<file path="src/rtl/ext_int_pkg.sv">
// Shared definitions for the external-interrupt pin front end.
package ext_int_pkg;

  // Sense-control encodings (ISCn1:ISCn0)
  localparam logic [1:0] ISC_LOW_LEVEL = 2'b00;
  localparam logic [1:0] ISC_ANY_EDGE  = 2'b01;
  localparam logic [1:0] ISC_FALLING   = 2'b10;
  localparam logic [1:0] ISC_RISING    = 2'b11;

  // Level an undriven pin rests at; every pin-side flop resets here.
  localparam logic PIN_IDLE = 1'b1;

  // Raw set condition for one sense mode, before the mode-change guard.
  // Only low-level mode is gated by the enable; edge modes latch the flag regardless.
  function automatic logic sense_set(input logic [1:0] mode,
                                     input logic       fall,
                                     input logic       rise,
                                     input logic       level,
                                     input logic       enable);
    logic hit;
    hit = 1'b0;
    case (mode)
      ISC_LOW_LEVEL: hit = ~level & enable;
      ISC_ANY_EDGE:  hit = fall | rise;
      ISC_FALLING:   hit = fall;
      ISC_RISING:    hit = rise;
      default:       hit = 1'b0;
    endcase
    return hit;
  endfunction

endpackage

</file>
<file path="src/rtl/sync_chain.sv">
// Multi-flop synchroniser for an asynchronous single-bit input.
module sync_chain
  import ext_int_pkg::*;
#(
  parameter int unsigned SYNC_STAGES = 2,
  parameter logic        RESET_VAL   = PIN_IDLE
) (
  input  logic clk,
  input  logic rst_n,
  input  logic d,
  output logic q
);

  logic [SYNC_STAGES-1:0] stage_q;

  // Shift the raw input through the chain; stage 0 is the metastability catcher.
  always_ff @(posedge clk or negedge rst_n) begin
    if (!rst_n) begin
      stage_q <= {SYNC_STAGES{RESET_VAL}};
    end else begin
      stage_q <= {stage_q[SYNC_STAGES-2:0], d};
    end
  end

  assign q = stage_q[SYNC_STAGES-1];

endmodule

</file>
<file path="src/rtl/ext_int_sense.sv">
// Set/clear drive generation for one external-interrupt flag latch:
// synchronise, glitch-filter, sense, and arbitrate set against clear.
module ext_int_sense
  import ext_int_pkg::*;
#(
  parameter int unsigned SYNC_STAGES   = 2,
  parameter int unsigned FILTER_CYCLES = 3,
  parameter int unsigned CNT_W         = 3
) (
  input  logic       clk,
  input  logic       rst_n,
  input  logic       pin_in,
  input  logic [1:0] isc,
  input  logic       int_en,
  input  logic       ack,
  input  logic       flag_wr_clr,
  output logic       s_out,
  output logic       r_out,
  output logic       pin_level
);

  // Counter value on which a still-differing level is accepted.
  localparam logic [CNT_W-1:0] CNT_LAST =
      CNT_W'((FILTER_CYCLES == 0) ? 0 : FILTER_CYCLES - 1);

  logic             sync_out;
  logic             filt_q, filt_d;
  logic [CNT_W-1:0] cnt_q, cnt_d;
  logic             prev_q;
  logic [1:0]       isc_q;
  logic             s_q, r_q;
  logic             fall, rise;
  logic             set_req, clr_req;

  sync_chain #(
    .SYNC_STAGES (SYNC_STAGES),
    .RESET_VAL   (PIN_IDLE)
  ) u_sync (
    .clk   (clk),
    .rst_n (rst_n),
    .d     (pin_in),
    .q     (sync_out)
  );

  // Glitch filter: accept a new level only after it persists FILTER_CYCLES samples.
  always_comb begin
    filt_d = filt_q;
    cnt_d  = '0;
    if (FILTER_CYCLES == 0) begin
      filt_d = sync_out;
    end else if (sync_out != filt_q) begin
      if (cnt_q == CNT_LAST) begin
        filt_d = sync_out;
      end else begin
        cnt_d = cnt_q + CNT_W'(1);
      end
    end
  end

  assign fall = prev_q & ~filt_q;
  assign rise = ~prev_q & filt_q;

  // Sense and arbitration; a mode switch suppresses the set for that cycle so
  // reconfiguring cannot itself post an event. Set beats clear so a fresh event
  // survives, and the latch never sees s=r=1.
  always_comb begin
    set_req = 1'b0;
    if (isc == isc_q) begin
      set_req = sense_set(isc, fall, rise, filt_q, int_en);
    end
    clr_req = (ack | flag_wr_clr) & ~set_req;
  end

  // Pin-side state: filtered level, previous level and filter count.
  always_ff @(posedge clk or negedge rst_n) begin
    if (!rst_n) begin
      filt_q <= PIN_IDLE;
      prev_q <= PIN_IDLE;
      cnt_q  <= '0;
    end else begin
      filt_q <= filt_d;
      prev_q <= filt_q;
      cnt_q  <= cnt_d;
    end
  end

  // Mode history and registered latch drive.
  always_ff @(posedge clk or negedge rst_n) begin
    if (!rst_n) begin
      isc_q <= ISC_LOW_LEVEL;
      s_q   <= 1'b0;
      r_q   <= 1'b0;
    end else begin
      isc_q <= isc;
      s_q   <= set_req;
      r_q   <= clr_req;
    end
  end

  assign s_out     = s_q;
  assign r_out     = r_q;
  assign pin_level = filt_q;

endmodule

</file>
<file path="config.mk">
export PLATFORM = asap7
export DESIGN_NAME = ext_int_sense
export DESIGN_NICKNAME = d
export VERILOG_FILES = /design/src/rtl/ext_int_pkg.sv /design/src/rtl/sync_chain.sv /design/src/rtl/ext_int_sense.sv
export SDC_FILE = /design/constraint.sdc
export NUM_CORES = 1
export LEC_CHECK = 0
export BUFFER_PORTS_ARGS = -buffer_cell BUFx2_ASAP7_75t_R
export CAP_MARGIN = 20
export CORE_AREA = 1 1 5.1 5.3
export CORNER = TC
export DETAILED_ROUTE_END_ITERATION = 8
export DIE_AREA = 0 0 6.1 6.3
export HOLD_SLACK_MARGIN = 5.0
export PLACE_DENSITY = 0.69
export SYNTH_ARGS = -nofsm -noshare
export SYNTH_HDL_FRONTEND = slang
export SYNTH_HIERARCHICAL = 1
export SYNTH_MINIMUM_KEEP_SIZE = 0
export SYNTH_SLANG_ARGS = --single-unit
</file>
<file path="constraint.sdc">
# times in ps, capacitances in fF
create_clock -name clk -period 170 [get_ports clk]
set_input_delay 17 -clock clk [delete_from_list [all_inputs] [get_ports clk]]
set_output_delay 17 -clock clk [all_outputs]
set_load 5 [all_outputs]
</file>
==> results of run 1 <==
## Yosys cell counts
| cell | count |
|---|---|
| DFFASRHQNx1 | 11 |
| INVx1 | 6 |
| AND3x1 | 3 |
| INVx3 | 3 |
| NAND2x1 | 2 |
| OA211x2 | 2 |
| OA21x2 | 2 |
| OR3x1 | 2 |
| OR4x1 | 2 |
| TIEHIx1 | 2 |
| XOR2x2 | 2 |
| AND2x2 | 1 |
| AO21x1 | 1 |
| NOR2x1 | 1 |
| OA22x2 | 1 |
| XNOR2x1 | 1 |
| XNOR2x2 | 1 |
## cells in the final DEF (no fill, tap or decap), drive strengths merged, types with 2 or more instances in the layout
cell / synthesis / routed
TIEHI: 2 / 11
XOR2: 2 / 2
DFFASRHQN: 11 / 11
XNOR2: 2 / 2
OR4: 2 / 2
INV: 9 / 9
OR3: 2 / 2
OA21: 2 / 2
AND3: 3 / 3
BUF: 0 / 27
OA211: 2 / 2
NAND2: 2 / 2
## power by group
group	internal (W)	switching, W	leakage (nW)	total [W]
clock	0.0000238	0.0000246	0.273	0.0000484
combinational	0.0000673	0.0000533	4.49	0.000121
sequential	0.0000908	0.0000143	1.90	0.000105
total	0.000182	0.0000923	6.66	0.000274
## worst min-delay path, cell delays in order
cell and delay (ps):
BUFx2 13, BUFx2 16, BUFx2 33
## worst paths after layout
check	slack, ps	to	startpoint	cells after the start
worst min-delay path	5	cnt_q[2]	rst_n	3
worst max register to register	-13	r_out	pin_level	4
min in group clk	10	u_sync/stage_q[0]	pin_in	3
max in group asynchronous	124	prev_q	rst_n	3
worst min register to register	52	u_sync/stage_q[1]	u_sync/stage_q[0]	1
worst max-delay path	-13	r_out	pin_level	4
## stage by stage
| step | setup slack, ps | setup TNS [ps] |
|---|---|---|
| global route | -16.4 | -52.2 |
| floorplan | -24.7 | -46.3 |
| detailed placement | -9.71 | -17.2 |
| finish | -13.0 | -34.0 |
| CTS | -12.3 | -35.0 |
| global placement | -7.17 | -12.1 |
## layout make-up
cell class                 count  area (sq um)  area share (%)
sequential                    11          4.17            39.7
clock buffer                   4         0.292            2.78
timing repair buffer          23          1.88            17.9
tie                           11         0.481            4.58
multi-input combinational     21          2.32            22.1
inverter                       9         0.481            4.58
tap                           30         0.875            8.33
## flip-flops by register name, summed over array words and instances (netlist names)
signal	cells
isc_q	2
u_sync/stage_q	2
cnt_q	3
prev_q	1
r_out	1
s_out	1
pin_level	1
## cell families after synthesis
group | Yosys count
AOI/OAI and AO/OA | 6
xor gates and xnor gates | 4
buffers and inverters | 9
DFF | 11
other | 2
and+or+nand+nor | 11
## metal layers
metal	track usage, %	up-vias	share of wire [%]
M7	0	-	0
M6	0	0	0
M5	3.37	0	5.4
M4	2.52	9	11
M3	8.22	31	49
M2	7.99	258	33
M1	-	194	-
## timing repair
item | CTS | global route
hold buffers | 8 | 0
hold endpoints to repair | 15 | 0
gates resized for setup | 5 | 0
endpoints found under the setup margin | 4 | 5
==> results.yml, run 1 <==
outcome:
  outcome: "finished, violations left"
  violations: "negative setup slack"
clock_tree:
  clock_path_buffers: 2
  clkSinkCount: 11
  insertion_delay_ps: 40
  cts_root_buffer: "BUFx2"
  htreeDepth: 1
  path_clk_slew_ps: 21
  post-cts-setup-buffers: 0
  numCtsBuffers: 3
  cts_tree: "built"
power_and_ir_drop:
  p_leak_nw: 6.66
  power_density_nw_per_um2: 26100
  ir_drop_v: 0.00635
  finalPower_w: 0.000274
yosys:
  synth_area_sq_um: 7.06
  yosysTopAreaCellShare_pct: 59.1
  ys_ff_latch: 11
  yosys.area_share.simple_pct: 14.0
  ys_types: 17
  synthAdderAreaFrac_pct: 0
  yosysWarnings: 33
  synth_xor_area_share_pct: 9.30
  synth_comb_area_leader: "simple AND/OR/NAND/NOR gates"
  avgSynthCellArea_sq_um: 0.164
  synthesis.instances: 43
  ys_seq_area_share_pct: 59.1
  netlist_top_cells_area: "DFFASRHQNx1 59%, XOR2x2 4.5%, AND3x1 3.7%"
  yosys.area.top_type: "DFFASRHQNx1"
  synth_compound_area_share_pct: 9.50
sta:
  rsz0062_at_grt: "yes"
  setup_viol: 4
  drv_slew: 0
  period_minus_slack_ps: 183
  finClkSkew_ps: 2.74
  timing.fmax_mhz: 5470
  whs_ps: 4.70
  hold_viol_final: 0
  setup_ws_ps: -13.0
  worst_pin_slew_ps: 54.5
  slew_headroom_pct: 83.0
  period_share_pct: 108
floorplan:
  die_w_microns: 6.10
  initial_core_util_pct: 43.0
  ioPinCount: 11
  die_h_microns: 6.30
  std_cell_rows: 15
  core_area_sq_um: 16.4
  fp.dieArea_sq_um: 38.4
drt:
  wl_m3_microns: 55
  viasPerCell: 4.51
  wl_per_cell_microns: 1.03
  routed_wirelength_microns: 112
  first_pass_iters: 2
  drt_iter0_drc: 7
  drc: 0
  ant_nets: 0
  wl_m4_microns: 12
  vias: 492
  wl_m2_microns: 37
grt:
  grt_usage_pct: 4.45
  grt_pass1_vias: 532
  grt_pass1_wl_microns: 204
  grt-ovfl-total: 0
  grt_max_degree: 12
worst_setup_path:
  crit_chain: "INVx3 -> OR4x1 -> OA211x2 -> OA22x2"
  path_buf_inv: 1
  cpLargestDelayFamily: "flip-flops"
  crit_path_top_delay_cell: "DFFASRHQNx1"
  crit_arrival_ps: 219
  required_ps: 206
  slowest_delay_ps: 68
  cp_max_fo: 3
  worstSetupStartpointType: "flip-flop"
  cp-end-kind: "flip-flop"
  crit_type: "reg2reg"
place:
  portBuffers: 10
  place_area_sq_um: 9.49
  gp_congestion: 0.461
  placedCellCount: 97
  dp_hpwl_microns: 83.6
min_path:
  hold_class: "in2async"
cells_and_area:
  fin_area_sq_um: 10.5
  areaGrowthSynthToFinish_pct: 48.8
  finalNetCount: 88
  n_antenna_cell: 0
  fin_cells: 109
  final_layout_size_suffix_gt1_share_pct: 49.4
  fill_cells: 86
  final_core_util_pct: 64.0
flow_run:
  maxCapViolCount: 0
Note: power is estimated with default switching activity, not from simulation.
==> inputs of run 2 (changes only) <==
--- a/config.mk
+++ b/config.mk
@@ -7,12 +7,13 @@
 export LEC_CHECK = 0
 export BUFFER_PORTS_ARGS = -buffer_cell BUFx2_ASAP7_75t_R
 export CAP_MARGIN = 20
-export CORE_AREA = 1 1 5.1 5.3
+export CELL_PAD_IN_SITES_DETAIL_PLACEMENT = 0
+export CELL_PAD_IN_SITES_GLOBAL_PLACEMENT = 2
+export CORE_UTILIZATION = 32
 export CORNER = TC
 export DETAILED_ROUTE_END_ITERATION = 8
-export DIE_AREA = 0 0 6.1 6.3
-export HOLD_SLACK_MARGIN = 5.0
-export PLACE_DENSITY = 0.69
+export HOLD_SLACK_MARGIN = 3.0
+export PLACE_DENSITY_LB_ADDON = 0.1
 export SYNTH_ARGS = -nofsm -noshare
 export SYNTH_HDL_FRONTEND = slang
 export SYNTH_HIERARCHICAL = 1
==> results.yml, run 2 (synthesis results as in run 1) <==
flow_run:
  maxCapViolCount: 0
worst_setup_path:
  worstSetupStartpointType: "flip-flop"
  cpLargestDelayFamily: "flip-flops"
  cp-startpoint: "pin_level"
  crit_type: "reg2reg"
  required_ps: 206
  cp_max_fo: 3
  worst_r2r_endpoint: "r_out"
  r2r-start: "pin_level"
  slowest_delay_ps: 68
  cp.depth: 4
  r2r_setup_slack_ps: -13
  path_buf_inv: 1
  crit_arrival_ps: 218
  reg2regPathDepth: 4
  cp-end-kind: "flip-flop"
  endpoint: "r_out"
  crit_path_top_delay_cell: "DFFASRHQNx1"
  crit_chain: "INVx3 -> OR4x1 -> OA211x2 -> OA22x2"
clock_tree:
  path_clk_slew_ps: 21
  clkSinkCount: 11
  cts_tree: "built"
  insertion_delay_ps: 41
  numCtsBuffers: 3
  cts_root_buffer: "BUFx2"
  clock_path_buffers: 2
  htreeDepth: 1
floorplan:
  std_cell_rows: 17
  core_area_sq_um: 21.3
  initial_core_util_pct: 33.1
  fp.dieArea_sq_um: 44.8
  ioPinCount: 11
  die_w_microns: 6.70
  die_h_microns: 6.70
grt:
  grt-ovfl-total: 0
  use_m2_pct: 8.40
  grt_usage_pct: 4.21
  grt_pass1_vias: 534
  grt_util_m3_pct: 8.19
  grt_max_degree: 12
  grt.busiest_layer: "M2"
  grtUsagem4_pct: 1.65
  grt_pass1_wl_microns: 224
sta:
  finClkSkew_ps: 2.46
  rsz0062_at_grt: "yes"
  slew_headroom_pct: 82.7
  timing.fmax_mhz: 5480
  hold_viol_final: 0
  setup_viol: 4
  worst_pin_slew_ps: 55.4
  period_share_pct: 107
  setup_ws_ps: -12.5
  drv_slew: 0
  whs_ps: 5.77
  period_minus_slack_ps: 183
  fin_tns_setup_ps: -35.4
drt:
  wl_per_cell_microns: 1.07
  drc: 0
  ant_nets: 0
  drt_iter0_drc: 7
  first_pass_iters: 2
  viasPerCell: 4.44
  vias: 511
  routed_wirelength_microns: 123
place:
  portBuffers: 10
  placedCellCount: 101
  pre_cts_slack_ps: -7.56
  dp_hpwl_microns: 87.4
  gp_congestion: 0.478
min_path:
  hold_class: "in2async"
power_and_ir_drop:
  comb_power_share_pct: 46.5
  power_density_nw_per_um2: 26400
  switching_share_pct: 33.6
  p_leak_nw: 6.86
  power_frac_clock_pct: 17.4
  power.switching_w: 0.0000956
  power_frac_seq_pct: 36.1
  internal_power_w: 0.000189
  ir_drop_v: 0.00676
cells_and_area:
  layout_commonest_cell: "BUFx2"
  largest_reg_flops: 3
  top_register: "cnt_q"
  fin_cells: 115
  areaGrowthSynthToFinish_pct: 52.7
  final_core_util_pct: 50.5
  top_regs: "cnt_q x3, isc_q x2, u_sync/stage_q x2"
  n_antenna_cell: 0
  fill_cells: 133
  final_layout_size_suffix_gt1_share_pct: 50.6
  mostFrequentLayoutCells: "22 x BUFx2, 11 x DFFASRHQNx1, 11 x TIEHIx1"
  finalNetCount: 90
outcome:
  violations: "negative setup slack"
  outcome: "finished, violations left"
==> run 2: what timing repair did <==
action	in CTS	in global routing
endpoints found under the hold margin	15	0
resized for setup	5	0
setup endpoints to repair	4	5
setup buffers	0	1
pin swaps	0	0
hold buffers	9	0
==> run 2: worst min path at each step <==
stage | depth (start not counted) | slack, ps | end | startpoint
finish | 3 | 6 | isc_q[1] | rst_n
global route | 3 | 6 | cnt_q[0] | rst_n
CTS | 3 | 6 | cnt_q[1] | rst_n
detailed placement | 1 | 23 | u_sync/stage_q[0] | pin_in
global placement | 1 | 22 | u_sync/stage_q[0] | pin_in
floorplan | 0 | -10 | pin_level | rst_n
==> run 2: cell type report <==
cell class	instances	area, sq um	area share (%)
Clock buffer	4	0.292	2.71
Inverter	9	0.481	4.47
Multi-Input combinational cell	21	2.32	21.5
Sequential cell	11	4.17	38.7
Tap cell	34	0.991	9.20
Tie cell	11	0.481	4.47
Timing Repair Buffer	25	2.04	18.9
==> run 2: power by group through the flow <==
stage	clock network (W)	logic (W)	registers, W
CTS	0.0000504	0.000128	0.000103
global placement	0	0.000115	0.000105
finish	0.0000496	0.000133	0.000103
detailed placement	0	0.000114	0.000105
global route	0.0000532	0.000138	0.000104
floorplan	0	0.0000719	0.000108
==> run 2: through the flow <==
step	area [sq um]	total power, W
finish	10.8	0.000285
global route	10.8	0.000295
CTS	10.7	0.000282
detailed placement	9.61	0.000219
global placement	9.61	0.000220
floorplan	7.45	0.000180
==> run 2: worst min-delay path, cell delays in order <==
cell and delay, ps:
BUFx2 13, BUFx2 16, BUFx2 35
==> run 2: routing by layer <==
metal	part of all wire, %	routed length (microns)
M2	37	46
M3	50	61
M7	0	0
M4	9.8	12
M6	0	0
M5	3.3	4
==> inputs of run 3 (changes only) <==
--- a/config.mk
+++ b/config.mk
@@ -5,6 +5,7 @@
 export SDC_FILE = /design/constraint.sdc
 export NUM_CORES = 1
 export LEC_CHECK = 0
+export ABC_AREA = 1
 export BUFFER_PORTS_ARGS = -buffer_cell BUFx2_ASAP7_75t_R
 export CAP_MARGIN = 20
 export CELL_PAD_IN_SITES_DETAIL_PLACEMENT = 0
==> results.yml, run 3 <==
grt:
  grt-ovfl-total: 0
  use_m2_pct: 6.05
  grt_util_m3_pct: 5.53
  grt_pass1_wl_microns: 191
  grt.busiest_layer: "M2"
  grt_max_degree: 12
  grt_usage_pct: 3.28
  grt_pass1_vias: 508
  grtUsagem4_pct: 2.06
sta:
  finClkSkew_ps: 2.93
  hold_viol_final: 0
  rsz0062_at_grt: "yes"
  worst_pin_slew_ps: 54.6
  setup_ws_ps: -14.8
  slew_headroom_pct: 82.9
  drv_slew: 0
  timing.fmax_mhz: 5410
  period_minus_slack_ps: 185
  period_share_pct: 109
  whs_ps: 4.20
  setup_viol: 3
drt:
  viasPerCell: 4.10
  drt_iter0_drc: 7
  first_pass_iters: 2
  wl_per_cell_microns: 0.886
  drc: 0
  vias: 504
  routed_wirelength_microns: 109
  ant_nets: 0
power_and_ir_drop:
  ir_drop_v: 0.00977
  finalPower_w: 0.000311
  p_leak_nw: 8.09
  power_density_nw_per_um2: 26200
yosys:
  yosys.area.top_type: "DFFASRHQNx1"
  ys_ff_latch: 11
  synth-async-reset-ratio_pct: 100
  netlist_top_cells_area: "DFFASRHQNx1 54%, NOR2x1 6.8%, NAND2x1 5.6%"
  yosysTopAreaCellShare_pct: 53.8
  ys_seq_area_share_pct: 53.8
  synth_area_sq_um: 7.76
  yosysWarnings: 33
  synth_common_cells: "11 x DFFASRHQNx1, 6 x NOR2x1, 5 x NAND2x1"
  ys_types: 19
  synth-main-ff-cell: "DFFASRHQNx1"
  avgSynthCellArea_sq_um: 0.155
  synth_most_common_cell: "DFFASRHQNx1"
  synthesis.instances: 50
clock_tree:
  htreeDepth: 1
  cts_root_buffer: "BUFx2"
  clock_path_buffers: 2
  cts_tree: "built"
  clkSinkCount: 11
  path_clk_slew_ps: 21
  numCtsBuffers: 3
  insertion_delay_ps: 40
worst_setup_path:
  reg2regPathDepth: 6
  crit_type: "reg2reg"
  r2r_setup_slack_ps: -15
  cp-end-kind: "flip-flop"
  cp-startpoint: "pin_level"
  r2r-start: "pin_level"
  worstSetupStartpointType: "flip-flop"
  cp_max_fo: 3
  worst_r2r_endpoint: "s_out"
  crit_arrival_ps: 209
  required_ps: 194
cells_and_area:
  final_layout_size_suffix_gt1_share_pct: 48.3
  final_core_util_pct: 53.3
  fill_cells: 138
  areaGrowthSynthToFinish_pct: 53.4
  top_regs: "cnt_q x3, isc_q x2, u_sync/stage_q x2"
  top_register: "cnt_q"
  fin_cells: 123
  n_antenna_cell: 0
  layout_commonest_cell: "BUFx2"
  fin_area_sq_um: 11.9
  mostFrequentLayoutCells: "23 x BUFx2, 11 x DFFASRHQNx1, 11 x TIEHIx1"
  finalNetCount: 98
  largest_reg_flops: 3
floorplan:
  core_area_sq_um: 22.3
  die_w_microns: 6.92
  std_cell_rows: 17
  die_h_microns: 6.92
  fp.dieArea_sq_um: 47.9
  ioPinCount: 11
  initial_core_util_pct: 34.8
place:
  portBuffers: 10
  dp_hpwl_microns: 79.3
  gp_congestion: 0.491
  placedCellCount: 106
  place_area_sq_um: 10.2
flow_run:
  maxCapViolCount: 0
outcome:
  outcome: "finished, violations left"
  violations: "negative setup slack"
min_path:
  hold_class: "in2async"
==> run 3: changes by cell type in the layout (fill, tap and decap cells not counted), sizes merged, moves of 2 or more <==
cell   change
OR4        -2
NAND2      +4
AO21       +2
OA21       -2
NOR2       +6
XOR2       -2
==> run 3: worst max path at each step <==
stage	end	slack, ps	cells after the start
after floorplan	r_out	-19	5
after global placement	s_out	-3	6
after detailed placement	s_out	-4	6
after CTS	s_out	-15	6
after global routing	s_out	-21	7
final	s_out	-15	6
==> run 3: cell families after synthesis <==
| group | count (synthesis) | share of synthesized area, % |
|---|---|---|
| buffers and inverters | 10 | 7.71 |
| AOI/OAI and AO/OA | 5 | 6.39 |
| xor gates and xnor gates | 3 | 6.39 |
| other | 2 | 1.13 |
| and+or+nand+nor | 19 | 24.6 |
| DFF | 11 | 53.8 |
==> run 3: stage by stage <==
stage	TNS, ps	setup slack [ps]
2_1_floorplan	-37.6	-19.4
3_3_place_gp	-4.48	-2.91
3_5_place_dp	-4.43	-3.50
4_1_cts	-41.5	-14.9
5_1_grt	-66.6	-21.1
6_report	-41.1	-14.8
==> run 3: final cells by class <==
| cell class | count | area, sq um | share of cell area [%] |
|---|---|---|---|
| flip-flops and latches | 11 | 4.17 | 35.0 |
| multi-input cells | 27 | 2.96 | 24.9 |
| repair buffers | 26 | 2.41 | 20.2 |
| well taps | 34 | 0.991 | 8.33 |
| inverters | 10 | 0.598 | 5.02 |
| tie cells | 11 | 0.481 | 4.04 |
| clock buffers | 4 | 0.292 | 2.45 |
==> run 3: layer usage <==
| layer | up-vias | wire length, microns |
|---|---|---|
| M1 | 213 | - |
| M2 | 255 | 40 |
| M3 | 27 | 50 |
| M4 | 9 | 11 |
| M5 | 0 | 8 |
| M6 | 0 | 0 |
| M7 | - | 0 |
==> run 3: critical path, cell delays in order (launching register included) <==
cell	delay [ps]
DFFASRHQNx1	61
BUFx6f	24
BUFx6f	19
NOR2x1	12
NOR2x1	13
NAND2x1	17
AND2x4	21
==> run 3: report_power, final <==
part / internal, W / switching (W)
Combinational: 0.0000899 / 0.0000734
Clock: 0.0000238 / 0.0000251
Sequential: 0.0000869 / 0.0000123
Total: 0.000201 / 0.000111
==> run 3: repair_timing <==
item,4_1_cts,5_1_grt
gates cloned,0,0
hold buffers,10,0
setup endpoints to repair,3,6
gates resized for setup,6,1
endpoints found under the hold margin,15,0
setup buffers,3,0
pin swaps,4,0
